### config.mk
export PLATFORM = ihp-sg13g2
export DESIGN_NAME = delay_meas
export DESIGN_NICKNAME = d
export VERILOG_FILES = /design/src/rtl/delay_pkg.sv /design/src/rtl/edge_rise.sv /design/src/rtl/delay_meas.sv
export SDC_FILE = /design/constraint.sdc
export NUM_CORES = 1
export LEC_CHECK = 0
export ABC_AREA = 1
export BUFFER_PORTS_ARGS = -buffer_cell sg13g2_buf_2
export CAP_MARGIN = 0
export CORE_AREA = 18 18 81 84
export DETAILED_ROUTE_END_ITERATION = 8
export DIE_AREA = 0 0 99 102
export PLACE_DENSITY = 0.53
export SYNTH_ARGS = -nofsm -noshare
export SYNTH_HDL_FRONTEND = slang
export SYNTH_SLANG_ARGS = --single-unit
### constraint.sdc
create_clock -name clk_i -period 3.2 [get_ports clk_i]
set_clock_uncertainty 0.2 [all_clocks]
set_input_delay 0.96 -clock clk_i [delete_from_list [all_inputs] [get_ports clk_i]]
set_output_delay 0.96 -clock clk_i [all_outputs]
set_load 0.02 [all_outputs]
### src/rtl/delay_pkg.sv
// delay_pkg: shared width, FSM states and range limit for the delay line and its measurement stage
package delay_pkg;
    localparam int DELAY_W = 4;
    localparam logic [DELAY_W-1:0] DELAY_MAX = {DELAY_W{1'b1}};
    typedef enum logic [1:0] {IDLE, WAIT_REF, COUNT} state_t;
endpackage

### src/rtl/edge_rise.sv
// edge_rise: registered previous sample and combinational rising-edge detect
module edge_rise #(
    parameter logic RST_VAL = 1'b1
) (
    input  logic clk_i,
    input  logic rst_ni,
    input  logic d_i,
    output logic rise_o
);
    logic q;
    always_ff @(posedge clk_i or negedge rst_ni)
        if (!rst_ni) q <= RST_VAL;
        else         q <= d_i;
    assign rise_o = d_i & ~q;
endmodule

### src/rtl/delay_meas.sv
// delay_meas: counts cycles from a reference rising edge to the matching edge on the delayed stream
module delay_meas
    import delay_pkg::*;
#(
    parameter int DELAY_W = delay_pkg::DELAY_W
) (
    input  logic               clk_i,
    input  logic               rst_ni,
    input  logic               start_i,
    input  logic               ref_i,
    input  logic               dly_i,
    output logic               busy_o,
    output logic               valid_o,
    output logic [DELAY_W-1:0] delay_o,
    output logic               timeout_o
);
    state_t state, state_n;
    logic [DELAY_W-1:0] cnt, cnt_n, delay_n;
    logic timeout_n, valid_n, ref_rise, dly_rise;
    // samples reset high so a line already high after reset is not seen as an edge
    edge_rise #(.RST_VAL(1'b1)) u_ref (.clk_i(clk_i), .rst_ni(rst_ni), .d_i(ref_i), .rise_o(ref_rise));
    edge_rise #(.RST_VAL(1'b1)) u_dly (.clk_i(clk_i), .rst_ni(rst_ni), .d_i(dly_i), .rise_o(dly_rise));
    always_ff @(posedge clk_i or negedge rst_ni)
        if (!rst_ni) begin
            state     <= IDLE;
            cnt       <= '0;
            delay_o   <= '0;
            timeout_o <= 1'b0;
            valid_o   <= 1'b0;
        end else begin
            state     <= state_n;
            cnt       <= cnt_n;
            delay_o   <= delay_n;
            timeout_o <= timeout_n;
            valid_o   <= valid_n;
        end
    always_comb begin
        state_n   = state;
        cnt_n     = cnt;
        delay_n   = delay_o;
        timeout_n = timeout_o;
        valid_n   = 1'b0;
        case (state)
            IDLE: state_n = start_i ? WAIT_REF : IDLE;
            WAIT_REF:
                if (ref_rise && dly_rise) begin
                    delay_n   = '0;
                    timeout_n = 1'b0;
                    valid_n   = 1'b1;
                    state_n   = IDLE;
                end else if (ref_rise) begin
                    cnt_n   = DELAY_W'(1);
                    state_n = COUNT;
                end
            COUNT:
                // terminal compare exits before cnt could wrap
                if (dly_rise || cnt == {DELAY_W{1'b1}}) begin
                    delay_n   = dly_rise ? cnt : {DELAY_W{1'b1}};
                    timeout_n = ~dly_rise;
                    valid_n   = 1'b1;
                    state_n   = IDLE;
                end else begin
                    cnt_n = cnt + 1'b1;
                end
            default: state_n = IDLE;
        endcase
    end
    assign busy_o = state != IDLE;
endmodule

==> flow_metrics.tcl, run 1 <==
set metrics [dict create \
    synth_nets 86 \
    critical_path.max_fanout 7 \
    syn_to_final_growth_pct 9.407 \
    num_io_pins 12 \
    ys_seq_elements 14 \
    rrSetupSlack_ns 1.95 \
    root_buffer "buf_2" \
    clkPwrFrac_pct 9.7 \
    combPwrFrac_pct 27.3 \
    cts_tree "built" \
    drtAntennaViolNets 0 \
    pwr_density_cell_mw_per_mm2 390.1 \
    dr_wl_metal4_um 16 \
    grt_usage_pct 2.837 \
    grt_max_degree 9 \
    ctsResizeCount 0 \
    hold_viol_final 0 \
    slowest_delay_ns 0.15 \
    relSlewSlack_pct 89.08 \
    numCtsBuffers 3 \
    postCtsSetupBuffers 0 \
    critPathCaptureType "flop" \
    grt_pass1_wl_um 3124 \
    critPathKind "input port to flop" \
    ctsHoldBuffers 0 \
    cts_sinks 14 \
    seq_area_frac_synth_pct 54.70 \
    final_common_cell "nand2_1" \
    wirelength_metal2_um 888 \
    p_leak_nw 169.7 \
    drt-vias-per-instance 5.406 \
    cp-endpoint "delay_o[2]" \
    placed_cell_area_mm2 0.001344 \
    antenna_found_initial 0 \
    metal3_length_um 885 \
    wl_per_cell_um 18.65 \
    core_area_mm2 0.004010 \
    clk_pin_slew_ns 0.07 \
    syn_inst 81 \
    clk_path_buf_depth 2 \
    crit_required_ns 3.06 \
    final_nets 103 \
    hp-class "flop to flop" \
    internal-power_uw 391.0 \
    status "complete, no violations" \
    drv_cap 0 \
    start_util_pct 31.27 \
    synth_cell_types 15 \
    yosys_warnings 1 \
    final_layout_size_suffix_gt1_share_pct 28.13 \
    r2r_end "delay_o[2]" \
    tapCellCount 0 \
    switching_share_pct 26.90 \
    fin_area_mm2 0.001372 \
    startpoint_type "input port" \
    final_cell_mix "22 x nand2_1, 14 x buf_2, 14 x dfrbpq_1" \
    rsz0062_at_grt "no" \
    timing.critical_path.mode_cell "nand2_2" \
    die_y_um 102 \
    path_cells "buf_2, nand2_2, inv_2, nor2_2, nand2_2, buf_1, nand2_2, nand2_1, nand2_1" \
    slowest_stage "buf_1" \
    rr_worst_depth 8 \
    setup_viol 0 \
    drc 0 \
    grt_remaining_overflow 0 \
    worst-slew-pin-transition_ns 0.2737 \
    p_sw_uw 143.9 \
    pwr-share-seq_pct 63.0 \
    crit_arrival_ns 1.68 \
    syn_avg_cell_area_um2 15.48 \
    drtPass1Iterations 4 \
    crit_path_start "dly_i" \
    grt_pass1_vias 563 \
    utilization_pct 34.21 \
    die-area_mm2 0.01010 \
    r2r-start "cnt[1]" \
    drt_iter0_drc 31 \
    rows 17 \
    syn_area_mm2 0.001254 \
    num_vias 519 \
    drv_fanout 0 \
    max_freq_ghz 0.5486 \
    fin_crit_sh_pct 56.96 \
    wl_um 1790 \
    dieWidth_um 99 \
    htree_levels 1 \
    clk_latency_ns 0.17 \
    setup_tns_ns 0 \
    drv_slew 0 \
    n_antenna_cell 0 \
    holdPathStages 2 \
    dp_hpwl_um 1476 \
    gp_congestion 0.4468 \
    min_period_ns 1.823 \
    ir_worst_vdd_uv 3209 \
    port_buffers 11 \
]
==> worst min-delay path by stage <==
stage / start / to
detailed placement: delay_o[0] / delay_o[0]
global placement: delay_o[3] / delay_o[3]
global route: delay_o[0] / delay_o[0]
floorplan: cnt[2] / cnt[2]
CTS: delay_o[0] / delay_o[0]
finish: delay_o[0] / delay_o[0]
==> sequential cells by signal (all words and copies together), names as in the netlist <==
signal     cells
delay_o        4
u_ref.q        1
state          2
cnt            4
u_dly.q        1
timeout_o      1
valid_o        1
==> routing by layer <==
layer / track usage [%] / vias to the layer above / part of all wire (%)
Metal1: - / 296 / -
Metal2: 6.159 / 219 / 50
Metal3: 5.240 / 4 / 49
Metal4: 0 / 0 / 0.89
Metal5: 0 / - / 0
==> synthesized netlist by cell type <==
cell type,n,share of area (%)
nand2_1,22,13
dfrbpq_1,14,55
inv_1,10,4.3
nand2_2,9,7.8
nand3_1,9,6.5
a21oi_1,4,2.9
nand4_1,3,2.6
nor2_1,3,1.7
buf_8,1,1.9
inv_2,1,0.58
inv_4,1,0.87
nor2_2,1,0.87
nor2b_1,1,0.72
nor2b_2,1,1.0
o21ai_1,1,0.72
==> final cells by class <==
type | instances | area [um^2]
flip-flops and latches | 14 | 685.8
clock buffers | 3 | 27.22
repair buffers | 13 | 114.3
inverters | 12 | 72.58
fillers | 265 | 2638
multi-input cells | 54 | 471.7
==> stage by stage <==
step | worst slack, ns | cells | hold WS, ns | total power, mW
after floorplan | 1.469 | 81 | 0.07135 | 0.4444
after global placement | 1.229 | 93 | 0.08334 | 0.4932
after detailed placement | 1.206 | 93 | 0.07958 | 0.4925
after CTS | 1.389 | 96 | 0.1004 | 0.5426
after global routing | 1.291 | 96 | 0.1214 | 0.5699
final | 1.377 | 96 | 0.09375 | 0.5351
==> critical path: cells and delay by family <==
kind	cells	cell delay, ns
AND/OR/NAND/NOR	6	0.45
buffers and inverters	3	0.27
==> cell families (layout without fill, tap and decap cells) <==
| logic type | Yosys count | count (layout) | share of synthesized area (%) |
|---|---|---|---|
| buffers and inverters | 13 | 28 | 7.670 |
| and+or+nand+nor | 49 | 49 | 34.01 |
| AOI/OAI and AO/OA | 5 | 5 | 3.618 |
| DFF | 14 | 14 | 54.70 |
==> power groups by stage <==
stage	Sequential, mW	Clock [mW]	Combinational, mW
after floorplan	0.357	0	0.0875
after global placement	0.345	0	0.149
after detailed placement	0.344	0	0.149
after CTS	0.338	0.0552	0.149
after global routing	0.341	0.0608	0.168
final	0.337	0.0518	0.146
Note: power is estimated with default switching activity, not from simulation.
==> run 2, diff against run 1 <==
--- a/config.mk
+++ b/config.mk
@@ -5,13 +5,13 @@
 export SDC_FILE = /design/constraint.sdc
 export NUM_CORES = 1
 export LEC_CHECK = 0
-export ABC_AREA = 1
+export ABC_AREA = 0
 export BUFFER_PORTS_ARGS = -buffer_cell sg13g2_buf_2
 export CAP_MARGIN = 0
 export CORE_AREA = 18 18 81 84
 export DETAILED_ROUTE_END_ITERATION = 8
 export DIE_AREA = 0 0 99 102
-export PLACE_DENSITY = 0.53
+export PLACE_DENSITY = 0.5
 export SYNTH_ARGS = -nofsm -noshare
 export SYNTH_HDL_FRONTEND = slang
 export SYNTH_SLANG_ARGS = --single-unit
==> constraint.sdc (replaced) <==
create_clock -name clk_i -period 1.77 [get_ports clk_i]
set_clock_uncertainty 0.2 [all_clocks]
set_input_delay 0.531 -clock clk_i [delete_from_list [all_inputs] [get_ports clk_i]]
set_output_delay 0.531 -clock clk_i [all_outputs]
set_load 0.02 [all_outputs]
==> run 2 against run 1 <==
  * Sequential share of layout area up 2.7 points
  * Via count fell by 13%
  * Cell area shrank 5.2%
  * First-iteration DRC count is 65% lower
  * Largest cell class unchanged
==> flow_metrics.tcl, run 2 <==
set metrics [dict create \
    status "complete, no violations" \
    path_depth 2 \
    slowest_delay_ns 0.27 \
    startpoint_type "flop" \
    root_buffer "buf_2" \
    synth_nets 69 \
    fin_crit_sh_pct 78.89 \
    worst-slew-pin-transition_ns 0.2284 \
    start_util_pct 29.10 \
    die_y_um 102 \
    min_from "delay_o[0]" \
    core_area_mm2 0.004010 \
    synth_area_leaders "dfrbpq_1 59%, a221oi_1 6.2%, inv_1 5.1%" \
    wl_um 1759 \
    pwr-share-seq_pct 66.4 \
    p_leak_nw 172.7 \
    ys_seq_elements 14 \
    slowest_stage "dfrbpq_1" \
    syn_inst 64 \
    n_antenna_cell 0 \
    synth_cell_types 19 \
    crit_required_ns 1.04 \
    die-area_mm2 0.01010 \
    final_cell_mix "14 x buf_2, 14 x dfrbpq_1, 11 x inv_1" \
    min_period_ns 1.396 \
    crit_path_start "state[1]" \
    syn_to_final_growth_pct 11.51 \
    dp_hpwl_um 1389 \
    htree_levels 1 \
    synth-xor-area-share_pct 2.488 \
    grt_pass1_vias 492 \
    num_io_pins 12 \
    yosysTopAreaCellShare_pct 58.79 \
    internal-power_uw 677.8 \
    critPathTopFamily "flip-flops" \
    highest-signal-layer "Metal4" \
    clkPwrFrac_pct 10.7 \
    ctsResizeCount 0 \
    postCtsSetupBuffers 0 \
    setup_tns_ns 0 \
    final_layout_size_suffix_gt1_share_pct 24.05 \
    wirelength_metal2_um 1024 \
    drtPass1Iterations 2 \
    metal3_length_um 724 \
    power.total_uw 893.5 \
    hold_viol_final 0 \
    rsz0062_at_grt "no" \
    numCtsBuffers 3 \
    netlist_top_cells_count "14 x dfrbpq_1, 11 x inv_1, 7 x nand2_1" \
    drv_slew 0 \
    ys.flop_type "dfrbpq_1" \
    path_buf_inv 1 \
    top_regs "cnt (4), delay_o (4), state (2)" \
    num_vias 454 \
    gp_congestion 0.4355 \
    max_freq_ghz 0.7161 \
    fin_cells 79 \
    port_buffers 11 \
    synth.mux.area_fraction_pct 1.555 \
    critical_path.max_fanout 8 \
    syn_avg_cell_area_um2 18.23 \
    drv_fanout 0 \
    clk_pin_slew_ns 0.08 \
    syn_area_mm2 0.001167 \
    rows 17 \
    drv_cap 0 \
    synth_comb_area_leader "simple AND/OR/NAND/NOR gates" \
    setup_viol 0 \
    critPathCaptureType "primary output" \
    crit_arrival_ns 0.67 \
    synth_largest_area_cell "dfrbpq_1" \
    grt_max_degree 9 \
    drc 0 \
    ir_worst_vdd_uv 2977 \
    placed_cells 76 \
    relSlewSlack_pct 90.89 \
    final_nets 86 \
    grt_pass1_wl_um 2908 \
    wl_per_cell_um 22.27 \
    drt-vias-per-instance 5.747 \
    critPathKind "flop to primary output" \
    switching_share_pct 24.13 \
    synth-compound-area-share_pct 13.06 \
    r2r-start "cnt[0]" \
    holdPathStages 2 \
    cts_sinks 14 \
    whs_ns 0.1169 \
    path_cells "or2_1, buf_2" \
    clk_path_buf_depth 2 \
    utilization_pct 32.44 \
    synth-simple-area-share_pct 18.97 \
    yosys_warnings 1 \
    rr_worst_depth 4 \
    grt_remaining_overflow 0 \
    tapCellCount 0 \
    hp-class "flop to flop" \
    seq_area_frac_synth_pct 58.79 \
    pwr_density_cell_mw_per_mm2 686.8 \
    nFillCells 271 \
    ctsHoldBuffers 0 \
    dieWidth_um 99 \
    dr_wl_metal4_um 10 \
    yosysMostFrequentCell "dfrbpq_1" \
    p_sw_uw 215.6 \
    drtAntennaViolNets 0 \
    antenna_found_initial 0 \
    drt_iter0_drc 11 \
    grt_usage_pct 2.660 \
    cts_tree "built" \
    combPwrFrac_pct 22.9 \
    clk_latency_ns 0.17 \
]
==> run 2: cell families after synthesis <==
family	Yosys count
AND/OR/NAND/NOR	23
buffers and inverters	11
multiplexers	1
AO/OA/AOI/OAI	13
flip-flops	14
XOR/XNOR	2
==> run 2: through the flow <==
stage	setup slack (ns)	area [um^2]
final	0.3736	1301
after global routing	0.3017	1301
after CTS	0.3626	1301
after detailed placement	0.3368	1274
after global placement	0.3379	1274
after floorplan	0.4703	1167
==> run 2: final timing paths <==
kind	to	slack, ns
min	delay_o[0]	0.12
max	busy_o	0.37
max in group asynchronous	delay_o[2]	0.69
min in group asynchronous	u_ref.q	0.39
min reg2reg	delay_o[0]	0.12
max reg2reg	delay_o[3]	0.62
==> run 2: worst min-delay path: stages (launching register included) <==
cell      delay (ns)
dfrbpq_1        0.19
inv_1           0.04
a221oi_1        0.06
==> run 2: area by class of cell <==
| type | count | area (um^2) | area share [%] |
|---|---|---|---|
| Inverter | 11 | 59.88 | 4.603 |
| Timing Repair Buffer | 12 | 107.1 | 8.229 |
| Clock buffer | 3 | 27.22 | 2.092 |
| Sequential cell | 14 | 685.8 | 52.72 |
| Multi-Input combinational cell | 39 | 420.9 | 32.36 |
==> run 2: power by group through the flow <==
stage / sequential (mW) / clock (mW) / combinational, mW
global placement: 0.603 / 0 / 0.209
detailed placement: 0.605 / 0 / 0.208
global route: 0.603 / 0.110 / 0.229
floorplan: 0.620 / 0 / 0.117
finish: 0.594 / 0.0955 / 0.204
CTS: 0.594 / 0.0988 / 0.209
==> run 2: routing by layer <==
metal	up-vias	track usage (%)
Metal1	259	-
Metal2	193	7.052
Metal3	2	3.902
Metal4	0	0
Metal5	-	0
==> run 3, diff against run 2 <==
==> constraint.sdc (replaced) <==
create_clock -name clk_i -period 1.3 [get_ports clk_i]
set_clock_uncertainty 0.2 [all_clocks]
set_input_delay 0.39 -clock clk_i [delete_from_list [all_inputs] [get_ports clk_i]]
set_output_delay 0.39 -clock clk_i [all_outputs]
set_load 0.02 [all_outputs]
==> run 3 against run 2 <==
  * Die area is the same
  * Final cell count grew 1.3%
  * Cell area grew 1.4%
  * Core utilization grew 0.45 points
  * Sequential power grew 36%
  * Critical path depth is the same
  * First-iteration DRC count grew to 2.7 times the previous value
  * Setup slack lost 0.31 ns
  * Register-to-register slack lost 0.48 ns
  * Critical path type unchanged
==> flow_metrics.tcl, run 3 (same netlist as run 2, synthesis figures left out) <==
set metrics [dict create \
    status "complete, no violations" \
    top_regs "cnt (4), delay_o (4), state (2)" \
    core_area_mm2 0.004010 \
    crit_arrival_ns 0.64 \
    grt_usage_pct 2.837 \
    cts_sinks 14 \
    cts_tree "built" \
    drc 0 \
    n_antenna_cell 0 \
    final_cell_mix "15 x buf_2, 13 x dfrbpq_1, 11 x inv_1" \
    drv_cap 0 \
    num_io_pins 12 \
    dp_hpwl_um 1458 \
    multiInputGateArea_um2 420.9 \
    rsz0062_at_grt "no" \
    drv_slew 0 \
    critPathTopFamily "flip-flops" \
    fin_crit_sh_pct 94.73 \
    path_buf_inv 1 \
    start_util_pct 29.10 \
    max_freq_ghz 0.8120 \
    port_buffers 11 \
    path_cells "or2_1, buf_2" \
    setup_tns_ns 0 \
    die-area_mm2 0.01010 \
    drtAntennaViolNets 0 \
    critPathKind "flop to primary output" \
    rows 17 \
    ir_worst_vdd_uv 5059 \
    final_layout_size_suffix_gt1_share_pct 27.50 \
    drt-vias-per-instance 5.800 \
    worst-slew-pin-transition_ns 0.2195 \
    dieWidth_um 99 \
    gp_congestion 0.4355 \
    drv_fanout 0 \
    final_nets 87 \
    clk_pin_slew_ns 0.08 \
    numCtsBuffers 3 \
    root_buffer "buf_2" \
    slowest_stage "dfrbpq_1" \
    antenna_found_initial 0 \
    pwr_density_cell_mw_per_mm2 927.7 \
    syn_to_final_growth_pct 13.06 \
    critical_path.max_fanout 7 \
    fin_cells 80 \
    clk_path_buf_depth 2 \
    wl_um 1821 \
    wl_per_cell_um 22.76 \
    final_common_cell "buf_2" \
    grt_pass1_vias 495 \
    crit_required_ns 0.71 \
    grt_max_degree 9 \
    drt_iter0_drc 30 \
    placed_cells 77 \
    relSlewSlack_pct 91.25 \
    slowest_delay_ns 0.25 \
    p_leak_nw 173.2 \
    critPathCaptureType "primary output" \
    setup_viol 0 \
    layout.area.seq_um2 687.7 \
    tapCellCount 0 \
    startpoint_type "flop" \
    clk_latency_ns 0.18 \
    grt_remaining_overflow 0 \
    num_vias 464 \
    drtPass1Iterations 4 \
    min_period_ns 1.231 \
    hold_viol_final 0 \
    hp-class "flop to flop" \
    htree_levels 1 \
    nFillCells 264 \
    grt_pass1_wl_um 2995 \
    die_y_um 102 \
    ctsHoldBuffers 0 \
]
==> run 3: final cells by class <==
cell class | count | area share (%)
repair buffers | 13 | 9.353
clock buffers | 3 | 2.063
flip-flops and latches | 14 | 52.13
inverters | 11 | 4.539
multi-input cells | 39 | 31.91
==> run 3: what timing repair did <==
item	in CTS	in global routing
resized for setup	0	1
endpoints found under the setup margin	0	1
setup buffers	0	0
==> run 3: final timing paths <==
check,slack (ns),depth (start not counted),endpoint,from
max in group asynchronous,0.47,2,delay_o[2],rst_ni
worst max register to register,0.14,5,delay_o[2],cnt[0]
worst min register to register,0.12,2,delay_o[2],delay_o[2]
min in group asynchronous,0.25,1,u_ref.q,rst_ni
worst min-delay path,0.12,2,delay_o[2],delay_o[2]
worst max-delay path,0.07,2,busy_o,state[0]
==> run 3: per-stage QoR <==
stage	power [mW]	setup slack, ns	utilization (%)	hold slack [ns]	area [um^2]
2_1_floorplan	1.003	0.1413	-	0.1018	1167
3_3_place_gp	1.106	0.02641	32.17	0.09497	1290
3_5_place_dp	1.110	0.006490	32.17	0.09929	1290
4_1_cts	1.235	0.01971	32.85	0.1192	1317
5_1_grt	1.294	0.001583	32.90	0.09734	1319
6_report	1.224	0.06854	32.90	0.1170	1319
==> run 3: power breakdown <==
group | switching (mW) | internal (mW)
sequential | 0.0568 | 0.751
combinational | 0.155 | 0.128
clock | 0.0859 | 0.0467
total | 0.298 | 0.925
==> run 3: metal layers <==
layer / vias to the layer above / GRT usage, % / wire length [um]
Metal5: - / 0 / 0
Metal4: 0 / 0 / 37
Metal3: 5 / 3.902 / 728
Metal2: 196 / 7.851 / 1055
Metal1: 263 / - / -
==> run 3: tightest hold or removal path, cell delays in order (launching register included) <==
cell	delay [ns]
dfrbpq_1	0.19
inv_1	0.03
a221oi_1	0.06
